File: src/rtl/axis_ingress.sv
// axis_ingress: AXI4-Stream ingress skid buffer that tags beats with sof/index and reports per-frame byte totals
module axis_ingress #(
  parameter int DATA_WIDTH = 64,
  parameter int BEAT_IDX_W = 8
) (
  input  logic                    clk,
  input  logic                    rst_n,
  input  logic [DATA_WIDTH-1:0]   s_axis_tdata,
  input  logic [DATA_WIDTH/8-1:0] s_axis_tkeep,
  input  logic                    s_axis_tvalid,
  output logic                    s_axis_tready,
  input  logic                    s_axis_tlast,
  output logic [DATA_WIDTH-1:0]   axis_tdata_out,
  output logic [DATA_WIDTH/8-1:0] axis_tkeep_out,
  output logic                    axis_tvalid_out,
  input  logic                    axis_tready_out,
  output logic                    axis_tlast_out,
  output logic                    axis_sof_out,
  output logic [BEAT_IDX_W-1:0]   axis_beat_idx_out,
  output logic [15:0]             frame_bytes_out,
  output logic                    frame_done_out,
  output logic [31:0]             frame_count_out
);
  localparam int KW = DATA_WIDTH / 8;
  localparam int BW = DATA_WIDTH + KW + 2 + BEAT_IDX_W;
  localparam logic [1:0] EMPTY = 2'd0;
  localparam logic [1:0] ONE   = 2'd1;
  localparam logic [1:0] FULL  = 2'd2;
  logic [1:0]            state_q, state_d;
  logic                  rdy_q, rdy_d;
  logic [BW-1:0]         main_q, main_d, skid_q, skid_d, in_beat;
  logic                  open_q, open_d;
  logic [BEAT_IDX_W-1:0] cnt_q, cnt_d;
  logic [15:0]           acc_q, acc_d, bytes_q, bytes_d, pop;
  logic [16:0]           sum;
  logic                  done_q, done_d;
  logic [31:0]           fcnt_q, fcnt_d;
  logic                  accept, consume;
  // sideband tags ride in the same packed word as the data so both registers keep them aligned
  assign in_beat = {s_axis_tdata, s_axis_tkeep, s_axis_tlast, ~open_q, cnt_q};
  assign {axis_tdata_out, axis_tkeep_out, axis_tlast_out, axis_sof_out, axis_beat_idx_out} = main_q;
  assign axis_tvalid_out = state_q != EMPTY;
  assign s_axis_tready   = rdy_q;
  assign frame_bytes_out = bytes_q;
  assign frame_done_out  = done_q;
  assign frame_count_out = fcnt_q;
  always_comb begin
    accept  = s_axis_tvalid & rdy_q;
    consume = (state_q != EMPTY) & axis_tready_out;
    pop = '0;
    for (int i = 0; i < KW; i++) pop = pop + 16'(s_axis_tkeep[i]);
    sum = {1'b0, open_q ? acc_q : 16'd0} + {1'b0, pop};
    state_d = state_q;
    main_d  = main_q;
    skid_d  = skid_q;
    if (state_q == EMPTY) begin
      state_d = accept ? ONE : EMPTY;
      main_d  = accept ? in_beat : main_q;
    end else if (state_q == ONE) begin
      main_d  = (accept & consume) ? in_beat : main_q;
      skid_d  = (accept & ~consume) ? in_beat : skid_q;
      state_d = (accept & ~consume) ? FULL : (consume & ~accept) ? EMPTY : ONE;
    end else if (consume) begin
      state_d = ONE;
      main_d  = skid_q;
    end
    rdy_d   = state_d != FULL;
    done_d  = accept & s_axis_tlast;
    open_d  = accept ? ~s_axis_tlast : open_q;
    cnt_d   = !accept ? cnt_q : s_axis_tlast ? '0 : (&cnt_q) ? cnt_q : cnt_q + BEAT_IDX_W'(1);
    acc_d   = !accept ? acc_q : sum[16] ? 16'hFFFF : sum[15:0];
    bytes_d = done_d ? acc_d : bytes_q;
    fcnt_d  = done_d ? fcnt_q + 32'd1 : fcnt_q;
  end
  always_ff @(posedge clk) begin
    if (!rst_n) begin
      state_q <= EMPTY;
      rdy_q   <= 1'b0;
      main_q  <= '0;
      skid_q  <= '0;
      open_q  <= 1'b0;
      cnt_q   <= '0;
      acc_q   <= '0;
      bytes_q <= '0;
      done_q  <= 1'b0;
      fcnt_q  <= '0;
    end else begin
      state_q <= state_d;
      rdy_q   <= rdy_d;
      main_q  <= main_d;
      skid_q  <= skid_d;
      open_q  <= open_d;
      cnt_q   <= cnt_d;
      acc_q   <= acc_d;
      bytes_q <= bytes_d;
      done_q  <= done_d;
      fcnt_q  <= fcnt_d;
    end
  end
endmodule

File: config.mk
export PLATFORM = ihp-sg13g2
export DESIGN_NAME = axis_ingress
export DESIGN_NICKNAME = d
export VERILOG_FILES = /design/src/rtl/axis_ingress.sv
export SDC_FILE = /design/constraint.sdc
export NUM_CORES = 1
export LEC_CHECK = 0
export ABC_CLOCK_PERIOD_IN_PS = 2500
export BUFFER_PORTS_ARGS = -buffer_cell sg13g2_buf_2
export CAP_MARGIN = 20
export CORE_ASPECT_RATIO = 0.8
export CORE_MARGIN = 22
export CORE_UTILIZATION = 50
export CTS_BUF_LIST = sg13g2_buf_16
export DETAILED_ROUTE_END_ITERATION = 10
export PLACE_DENSITY = 0.74
export SETUP_SLACK_MARGIN = 0.3
export SLEW_MARGIN = 20
export SYNTH_ARGS = -nofsm -noshare
export SYNTH_HDL_FRONTEND = slang
export SYNTH_SLANG_ARGS = --single-unit
File: constraint.sdc
create_clock -name clk -period 2.5 [get_ports clk]
set_input_delay 0.125 -clock clk [delete_from_list [all_inputs] [get_ports clk]]
set_output_delay 0.125 -clock clk [all_outputs]
set_load 0.05 [all_outputs]
Word level (Yosys, flattened, before mapping)
Index checks and enable logic that the tools add are counted.
{"block": "word_totals", "in_bits": 77, "word_cells": 59, "out_inout_bits": 133, "regBits": 241}
{"block": "op_classes", "reduce_logical": 7, "n_mux": 16, "addsub": 10, "eq_ne": 5, "bitwise_logic": 11}
{"operator": "$mux 82", "count": 5}
{"operator": "$mux 16", "count": 3}
{"operator": "$add 32x1->32 const B", "count": 1}
{"operator": "$add 16x8->17", "count": 1}
{"operator": "$mux 8", "count": 2}
{"operator": "$add 7x1->8", "count": 1}
{"operator": "$add 8x1->8 const B", "count": 1}
{"operator": "$mux 2", "count": 4}
{"operator": "$reduce_and 8->1", "count": 1}
{"operator": "$add 6x1->7", "count": 1}
{"operator": "$add 5x1->6", "count": 1}
{"operator": "$and 1x1->1", "count": 6}
{"operator": "$ne 2x2->1 const B", "count": 3}
{"operator": "$reduce_and 3->1", "count": 2}
{"operator": "$add 4x1->5", "count": 1}
{"operator": "$not 1->1", "count": 5}
{"operator": "$add 3x1->4", "count": 1}
{"operator": "$add 2x1->3", "count": 1}
{"operator": "$ne 3x2->1 const B", "count": 1}
{"operator": "$reduce_bool 3->1", "count": 1}
{"operator": "$add 1x1->2", "count": 1}
{"operator": "$eq 2x1->1 const B", "count": 1}
{"operator": "$logic_not 2->1", "count": 1}
{"operator": "$mux 1", "count": 2}
{"operator": "2 further kinds", "count": 2}

Depth between registers and ports, before layout
Gate-level depths: netlist of the first run.
{"block": "depth", "depth_word": 10, "ltp_mapped": 14, "mapped_depth_nobuf": 10}

Worst setup path after synthesis of the first run
Ideal clock, no wire load.
{"block": "synth_path", "path_type": "register to register", "start": "reg rdy_q, in the netlist s_axis_tready", "end": "reg fcnt_q[26], in the netlist frame_count_out[26]", "path_slack_ns": 0.318, "arrival_ns": 2.059, "path_stages_with_launch": 14, "n_path_buf": 3, "required_time_ns": 2.378, "period_less_slack_ns": 2.182, "path_cell_list": "dfrbpq_1 -> nand3_1 -> buf_4 -> nor4_2 -> nand4_1 -> nor4_2 -> and4_1 -> buf_2 -> nand3_1 -> buf_2 -> nor2_2 -> nand4_1 -> xor2_1 -> nor2_1"}
{"block": "synth_between", "elab_chain_len": 2}
{"element": "from (decl)", "line_no": "30", "text": "logic rdy_q, rdy_d;"}
{"element": "from (signal assigned)", "line_no": "89", "text": "rdy_q <= rdy_d;"}
{"element": "$and 1x1->1", "line_no": "48", "text": "accept = s_axis_tvalid & rdy_q;"}
{"element": "$and 1x1->1", "line_no": "68", "text": "done_d = accept & s_axis_tlast;"}
{"element": "to (signal assigned)", "line_no": "97", "text": "fcnt_q <= fcnt_d;"}
{"element": "to (decl)", "line_no": "37", "text": "logic [31:0] fcnt_q, fcnt_d;"}
Every way passes these cells.
A chain may end at the register's enable or synchronous reset.

Worst setup path in the final report of the first run
{"block": "layout_path", "start": "reg open_q", "end": "reg acc_q[14]"}
{"block": "layout_between", "elab_chain_len": 4}
{"element": "from (decl)", "line_no": "32", "text": "logic open_q, open_d;"}
{"element": "from (signal assigned)", "line_no": "92", "text": "open_q <= open_d;"}
{"element": "$mux 16", "line_no": "52", "text": "sum = {1'b0, open_q ? acc_q : 16'd0} + {1'b0, pop};"}
{"element": "$add 16x8->17", "line_no": "52"}
{"element": "$mux 16 (2 in a row)", "line_no": "71", "text": "acc_d = !accept ? acc_q : sum[16] ? 16'hFFFF : sum[15:0];"}
{"element": "to (signal assigned)", "line_no": "83", "text": "acc_q <= '0;"}
{"element": "to (signal assigned)", "line_no": "94", "text": "acc_q <= acc_d;"}
{"element": "to (decl)", "line_no": "34", "text": "logic [15:0] acc_q, acc_d, bytes_q, bytes_d, pop;"}
Every way passes these cells.

==> metrics.txt, run 1 <==
fin nets=2,009; syn_area_per_cell=15.7 um^2; CTS Buf Count=40; MaxCap Viol Count=0; dominant synthesized flop cell=dfrbpq_1; Cells after Synth=1,401; max_slew headroom=87.4%; Critical path buffers and inverters=2; Port Buffer Count=209; Peak VDD IR=7380 uV; vias post-DR=10,500; crit-path cells=and2_1 -> xnor2_1 -> xnor2_1 -> buf_2 -> a21oi_2 -> or4_1 -> a22oi_1 -> o21ai_1 -> buf_2 -> nor3_2 -> a21o_1 -> and4_1; CP Launch Type=flip-flop; Synth area leaders=dfrbpq_1, a21oi_1, nor2_1; CTS tree=done; initial antenna violation count=0; Die Width=278 um; Tap Cells=0; die height=231 um; diodes inserted=0; Post-Syn Area=21,900 um^2; Worst EP arrival=2180 ps; hold bufs inserted after CTS=0; Final Cycle Share=81.7%; hold crit path type=primary input to flip-flop; count of different cell masters after synthesis=36; sequential fraction of the synthesis area=53.8%; grt ovf=0; core area=43,300 um^2; fmax=489 MHz; Worst Setup Path Type=flip-flop to flip-flop; #FFs+latches synth=241; Max H-tree Level=3; unrepaired setup endpoints after global routing=false; Worst-Margin Slew=316 ps; Worst Path Required=2640 ps; DRC errors left=0; clk sinks=241; Pins Over Slew Limit=0; share of cells above drive strength 1=14.3%; routed len/inst=23.4 um; pin count of the biggest net entering global routing=9; Rows=49; max incr delay on CP=240 ps; CTS Root Cell=buf_16; top-area cell type share of the netlist area=53.8%; CP max FO=7; Setup crit end kind=flip-flop; CP top delay family=simple AND/OR/NAND/NOR gates; status=complete, no violations; Yosys top cell by area=dfrbpq_1; final cell count without fillers=1,933; yosys warns=1; Final Setup Violations=0; antenna viol nets, final=0; clock latency at the later pin of the worst-skew pair=250 ps; Post-Layout Inst Area=27,700 um^2; CP max stage cell=or4_1; post-DP HPWL=35,800 um; TNS Setup=0 ps; Static Leak=1120 nW; first-pass GRT wire length=70,700 um; clock tree buffer depth=3; die area=64,300 um^2; final WL=45,200 um; placed inst area=25,700 um^2; clock transition at the registers of the reported paths=20 ps; Routability Congestion=0.539; dpl cells=1,882; max-fanout violation count=0; skew final=7.46 ps; fin crit period=2040 ps; P per Cell Area=350 nW/um^2; IO Pins=210; post-synthesis to final-layout area growth=26.1%; final core occ=63.9%; vias in the first global route=10,700; initial core utilization=50.6%; Hold Vio Cnt, Final=0; drt pass-1 iters=4; Iteration-0 DRC Markers=493; Via-to-Cell Ratio=5.42; Overall Global Routing Usage=9.04%
layout by cell type, fill, tap and decap left out, drive strengths merged, types with 29 or more instances in the layout:
cell type and count:
buf 404, a21oi 289, tiehi 241, dfrbpq 241
nor2 230, nand2 200, and2 81, o21ai 42
xnor2 33, inv 29
through the flow:
| step | total power, W | hold WS [ps] | worst slack [ps] |
|---|---|---|---|
| 3_5_place_dp | 0.00608 | 288 | 276 |
| 4_1_cts | 0.00972 | 10.1 | 329 |
| 2_1_floorplan | 0.00587 | 184 | 318 |
| 6_report | 0.00969 | 38.6 | 457 |
| 3_3_place_gp | 0.00606 | 284 | 357 |
| 5_1_grt | 0.00995 | 22.4 | 305 |
worst paths after layout:
path | start | endpoint | slack [ps] | depth (start not counted)
min | axis_tready_out | state_q[1] | 40 | 2
max | open_q | acc_q[14] | 460 | 12
min reg2reg | skid_q[56] | skid_q[56] | 290 | 2
max reg2reg | open_q | acc_q[14] | 460 | 12
registers in the layout, summed over array words and instances (netlist names):
name	flops
frame_done_out	1
skid_q	82
main_q	82
state_q	2
cnt_q	8
s_axis_tready	1
frame_bytes_out	16
open_q	1
acc_q	16
frame_count_out	32
report_power, final:
| group | internal [W] | total [W] | switching (W) |
|---|---|---|---|
| clock | 0.00245 | 0.00365 | 0.00120 |
| combinational | 0.000200 | 0.000646 | 0.000446 |
| sequential | 0.00536 | 0.00540 | 0.0000405 |
| total | 0.00800 | 0.00969 | 0.00169 |
area by class of cell:
class,count,area [um^2]
Sequential cell,241,11800
Timing Repair Buffer,362,3020
Inverter,28,161
Fill cell,2223,15600
Clock buffer,42,1910
Multi-Input combinational cell,1018,9000
Tie cell,241,1750
Clock inverter,1,5.44
synth_stat cells (all sizes together) (3+ instances only):
cell type  count
a22oi          3
nor4           8
and4           8
xor2          22
nand2        200
a221oi         9
and2          81
a21oi        289
nor2b         17
nor2         230
nor3          23
or2            5
inv           28
xnor2         33
nand3         23
dfrbpq       241
o21ai         42
and3           5
nand4         11
buf          113
per-layer routing:
| metal | wire [um] | GRT usage [%] | up-vias |
|---|---|---|---|
| Metal1 | - | - | 5647 |
| Metal5 | 19 | 0 | - |
| Metal4 | 795 | 0 | 2 |
| Metal2 | 24800 | 22.7 | 4651 |
| Metal3 | 19600 | 14.3 | 185 |
cell families (layout without fill, tap and decap cells):
group	after synthesis	in the layout	share of synthesized area, %
xor gates and xnor gates	55	55	3.64
and+or+nand+nor	617	617	22.7
muxes	1	1	0.0827
buffers and inverters	141	433	5.06
other	1	241	0.0331
DFF	241	241	53.8
AOI/OAI and AO/OA	345	345	14.6
repair_timing:
action                                  in CTS  in global routing
resized for setup                            0                  2
hold endpoints to repair                     0                  0
setup buffers                                1                  7
endpoints found under the setup margin       1                 36
pin swaps                                    1                  6
No activity file was read; power rests on OpenSTA's default activity.
==> inputs of run 2 (changes only) <==
--- a/config.mk
+++ b/config.mk
@@ -5,7 +5,7 @@
 export SDC_FILE = /design/constraint.sdc
 export NUM_CORES = 1
 export LEC_CHECK = 0
-export ABC_CLOCK_PERIOD_IN_PS = 2500
+export ABC_CLOCK_PERIOD_IN_PS = 1790
 export BUFFER_PORTS_ARGS = -buffer_cell sg13g2_buf_2
 export CAP_MARGIN = 20
 export CORE_ASPECT_RATIO = 0.8
@@ -13,7 +13,7 @@
 export CORE_UTILIZATION = 50
 export CTS_BUF_LIST = sg13g2_buf_16
 export DETAILED_ROUTE_END_ITERATION = 10
-export PLACE_DENSITY = 0.74
+export PLACE_DENSITY = 0.77
 export SETUP_SLACK_MARGIN = 0.3
 export SLEW_MARGIN = 20
 export SYNTH_ARGS = -nofsm -noshare
==> constraint.sdc (replaced) <==
create_clock -name clk -period 1.79 [get_ports clk]
set_input_delay 0.0895 -clock clk [delete_from_list [all_inputs] [get_ports clk]]
set_output_delay 0.0895 -clock clk [all_outputs]
set_load 0.05 [all_outputs]
==> metrics.txt, run 2 (same netlist as run 1, synthesis figures left out) <==
post-DP HPWL=36,500 um (+2.0%); grt ovf=0 (unchanged); commonest non-fill, non-tap cell in the layout=a21oi_1; CP top delay family=simple AND/OR/NAND/NOR gates; diodes inserted=0 (unchanged); first-pass GRT wire length=73,900 um (+4.6%); Worst EP arrival=1930 ps (-250 ps); final WL=47,500 um (+5.1%); share of cells above drive strength 1=17.2% (+3.0 points); hold crit path type=primary input to flip-flop; Via-to-Cell Ratio=5.32 (-1.9%); CP max stage cell=or4_1; CTS Buf Count=40 (unchanged); Storage cell area=11,800 um^2 (about the same); vias in the first global route=11,200 (+4.4%); Peak VDD IR=7960 uV (+7.8%); Iteration-0 DRC Markers=585 (+19%); Routability Congestion=0.539 (about the same); fin nets=2,118 (+5.4%); CP Launch Type=flip-flop; Tot Pwr=0.0136 W (+41%); Hold Vio Cnt, Final=0 (unchanged); core area=43,300 um^2 (unchanged); Worst Setup Path Type=flip-flop to flip-flop; CTS Root Cell=buf_16; Rows=49 (unchanged); Pins Over Slew Limit=0 (unchanged); initial antenna violation count=0 (unchanged); IO Pins=210 (unchanged); die height=231 um (unchanged); post-synthesis to final-layout area growth=33.5%; clk sinks=241 (unchanged); failing checks=negative setup slack; routed len/inst=23.3 um (-0.50%); Critical path buffers and inverters=3 (+1); Tap Cells=0 (unchanged); CP max FO=4 (-3); crit-path cells=and2_2 -> buf_1 -> o21ai_1 -> and4_1 -> or4_1 -> buf_2 -> a22oi_1 -> buf_1 -> o21ai_1 -> xnor2_1 -> nand2b_1 -> a21oi_2; MaxCap Viol Count=0 (unchanged); Final Cycle Share=101% (+19 points); Metal3 wire length=20,300 um (+3.6%); Worst R2R Start=open_q; Setup crit end kind=flip-flop; antenna viol nets, final=0 (unchanged); dpl cells=1,926 (+2.3%); Overall Global Routing Usage=9.44% (+0.40 points); fmax=555 MHz (+13%); status=finished with violations; vias post-DR=10,900 (+3.7%); DRC errors left=0 (unchanged); drt pass-1 iters=5 (+1); hold_sp=s_axis_tdata[9]; clock tree buffer depth=3 (unchanged); fin crit period=1800 ps (-240 ps); final cell count without fillers=2,042 (+5.6%); Worst Path Required=1920 ps (-720 ps); Port Buffer Count=209 (unchanged); footprint of the multi-input gates=9190 um^2 (+2.1%); clock latency at the later pin of the worst-skew pair=260 ps (about the same); Worst-Margin Slew=234 ps (-82.1 ps); clock transition at the registers of the reported paths=30 ps (about the same); Final Setup Violations=4 (+4); CTS tree=done; P per Cell Area=465 nW/um^2 (+33%); unrepaired setup endpoints after global routing=true; die area=64,300 um^2 (unchanged); Die Width=278 um (unchanged); commonest cells after routing, fill and taps aside=a21oi_1, tiehi, buf_2, dfrbpq_1, nor2_1; Max H-tree Level=3 (unchanged); pin count of the biggest net entering global routing=9 (unchanged); Metal4 wire length=1080 um (+36%); skew final=6.72 ps (-0.738 ps); crit path from=open_q; fill count=2,147 (-3.4%); max_slew headroom=90.7% (+3.3 points); Static Leak=1050 nW (-6.5%); setup ws final=-12.8 ps (-470 ps); max-fanout violation count=0 (unchanged); Metal2 Wirelength=26,200 um (+5.4%); max incr delay on CP=230 ps (about the same); initial core utilization=50.6% (unchanged)
[run 2: final timing paths]
kind / end / slack [ps] / cells past startpoint
worst max-delay path: frame_bytes_out[5] / -10 / 12
worst min-delay path: skid_q[27] / 30 / 3
worst max register to register: frame_bytes_out[5] / -10 / 12
worst min register to register: frame_bytes_out[15] / 290 / 2
[run 2: per-stage QoR]
stage | setup TNS, ps | utilization (%) | hold WS (ps) | worst slack, ps | instance area (um^2)
2_1_floorplan | -2710 | - | 148 | -211 | 23700
3_3_place_gp | -53.6 | 60.4 | 248 | -19.8 | 26100
3_5_place_dp | -2150 | 60.4 | 255 | -111 | 26100
4_1_cts | 0 | 66.7 | 0.600 | 47.3 | 28900
5_1_grt | -3860 | 67.6 | 3.00 | -145 | 29300
6_report | -19.2 | 67.6 | 33.2 | -12.8 | 29300
[run 2: power by group]
part | internal [W] | switching [W]
combinational | 0.000368 | 0.000669
clock | 0.00341 | 0.00162
sequential | 0.00749 | 0.0000584
[run 2: area by class of cell]
type                    count  area share (%)
tie cells                 241            5.97
flip-flops and latches    241            40.4
repair buffers            471            15.2
clock buffers              42            6.51
multi-input cells        1018            31.4
inverters                  28           0.570
clock inverters             1          0.0186
[run 2: per-layer routing]
layer / track usage [%] / part of all wire, % / vias up
Metal1: - / - / 5871
Metal2: 24.1 / 55 / 4804
Metal3: 14.6 / 43 / 193
Metal4: 0.0465 / 2.3 / 2
Metal5: 0 / 0.017 / -
[run 2: worst reg2reg max path, delay by kind of cell (launching register included)]
family	cells	stage delay, ps
simple gates	4	600
compound gates	4	450
buf+inv	3	280
flops	1	200
xor+xnor	1	150
[run 2: timing repair]
| action | CTS | global route |
|---|---|---|
| hold buffers | 35 | 11 |
| pin swaps | 27 | 32 |
| resized for setup | 29 | 29 |
| setup buffers | 13 | 14 |
| cloned | 0 | 0 |
| hold endpoints to repair | 35 | 11 |
| setup endpoints to repair | 49 | 119 |
==> inputs of run 3 (changes only) <==
--- a/config.mk
+++ b/config.mk
@@ -15,6 +15,7 @@
 export DETAILED_ROUTE_END_ITERATION = 10
 export PLACE_DENSITY = 0.77
 export SETUP_SLACK_MARGIN = 0.3
+export SKIP_CTS_REPAIR_TIMING = 1
 export SLEW_MARGIN = 20
 export SYNTH_ARGS = -nofsm -noshare
 export SYNTH_HDL_FRONTEND = slang
==> metrics.txt, run 3 (same netlist as run 1, synthesis figures left out) <==
status=finished with violations; failing checks=negative setup slack; Rows=49 (unchanged); initial core utilization=50.6% (unchanged); Iteration-0 DRC Markers=547 (-6.5%); footprint of the multi-input gates=9190 um^2 (about the same); clock tree buffer depth=3 (unchanged); setup ws final=-11.7 ps (+1.13 ps); Final Cycle Share=101% (about the same); CTS tree=done; Hold Vio Cnt, Final=0 (unchanged); final cell count without fillers=2,023 (-0.93%); Max H-tree Level=3 (unchanged); Overall Global Routing Usage=9.25% (-0.19 points); final core occ=66.9% (-0.68 points); CTS Root Cell=buf_16; fin nets=2,099 (-0.90%); Most Crowded Layer GR=Metal2; grt ovf=0 (unchanged); placed inst area=26,100 um^2 (unchanged); pin count of the biggest net entering global routing=9 (unchanged); first-pass GRT wire length=72,300 um (-2.2%); post-DP HPWL=36,500 um (unchanged); Tap Cells=0 (unchanged); die area=64,300 um^2 (unchanged); diodes inserted=0 (unchanged); hold crit path type=primary input to flip-flop; fmax=555 MHz (about the same); Worst-Margin Slew=236 ps (+2.30 ps); Routability Congestion=0.539 (unchanged); dpl cells=1,926 (unchanged); Tot Pwr=0.0136 W (-0.21%); Setup crit end kind=flip-flop; CTS Buf Count=40 (unchanged); Port Buffer Count=209 (unchanged); Metal2 Usage GRT=23.2% (-0.85 points); Post-Place Setup Slack=-111 ps (unchanged); Metal4 track demand over resource=0.153% (+0.11 points); vias in the first global route=10,900 (-2.3%); max-fanout violation count=0 (unchanged); drt pass-1 iters=4 (-1); Worst Setup Path Type=flip-flop to flip-flop; share of cells above drive strength 1=17.3% (+0.063 points); final WL=47,200 um (-0.64%); Storage cell area=11,800 um^2 (unchanged); routed len/inst=23.3 um (+0.29%); Via-to-Cell Ratio=5.31 (-0.23%); core area=43,300 um^2 (unchanged); fin crit period=1800 ps (-1.13 ps); post-synthesis to final-layout area growth=32.2%; Static Leak=1060 nW (+0.77%); clock latency at the later pin of the worst-skew pair=250 ps (about the same); Die Width=278 um (unchanged); P per Cell Area=469 nW/um^2 (+0.81%); clk sinks=241 (unchanged); initial antenna violation count=0 (unchanged); clock transition at the registers of the reported paths=20 ps (about the same); max_slew headroom=90.6% (-0.092 points); commonest cells after routing, fill and taps aside=a21oi_1, tiehi, buf_2, dfrbpq_1, nor2_1; CP max FO=5 (+1); CP Launch Type=flip-flop; vias post-DR=10,700 (-1.2%); antenna viol nets, final=0 (unchanged); Worst Path Required=1920 ps (about the same); DRC errors left=0 (unchanged); Pins Over Slew Limit=0 (unchanged); Final Setup Violations=2 (-2); Peak VDD IR=7960 uV (about the same); fill count=2,187 (+1.9%); grt Metal3 use=14.5% (-0.095 points); skew final=7.50 ps (+0.778 ps); IO Pins=210 (unchanged); Worst EP arrival=1930 ps (about the same); Post-Layout Inst Area=29,000 um^2 (-1.0%); MaxCap Viol Count=0 (unchanged); die height=231 um (unchanged); unrepaired setup endpoints after global routing=true; commonest non-fill, non-tap cell in the layout=a21oi_1
[run 3: cell types whose count changed in the layout (fill, tap and decap cells not counted), sizes merged]
cell and delta:
dlygate4sd3 -17, buf -2
[run 3: cell type report]
class,count,share of cell area [%]
Timing Repair Buffer,452,14.3
Clock inverter,1,0.0188
Tie cell,241,6.03
Sequential cell,241,40.8
Inverter,28,0.570
Clock buffer,42,6.57
Multi-Input combinational cell,1018,31.7
[run 3: critical path: stages, from the launching register on]
cell and delay (ps):
dfrbpq_2 180, nand3_1 70, buf_4 90, nor4_2 190, nand4_1 130, buf_2 110, nor4_2 120, and4_1 180
nand3_1 120, nor2_2 150, nand4_1 150, xor2_1 130, nor2_1 50
[run 3: metal layers]
layer   up-vias  share of wire, %  wire (um)
Metal5        -                 0          0
Metal4        0               2.3       1070
Metal3      200                43      20200
Metal2     4708                55      26000
Metal1     5836                 -          -
[run 3: path summary, 6_finish.rpt]
path,start,end,slack (ps),depth (start not counted)
worst max-delay path,s_axis_tready,frame_count_out[31],-10,12
worst min-delay path,s_axis_tdata[7],skid_q[25],20,3
worst max register to register,s_axis_tready,frame_count_out[31],-10,12
worst min register to register,frame_bytes_out[15],frame_bytes_out[15],290,2
[run 3: power by group]
part / switching [W] / internal [W]
Clock: 0.00162 / 0.00341
Sequential: 0.0000588 / 0.00749
Combinational: 0.000664 / 0.000343
Total: 0.00234 / 0.0112
[run 3: metrics by stage]
stage               TNS, ps  hold slack, ps
detailed placement    -2150             255
floorplan             -2710             148
finish                -14.1            21.8
CTS                       0           -29.1
global route          -2450           0.300
global placement      -53.6             248
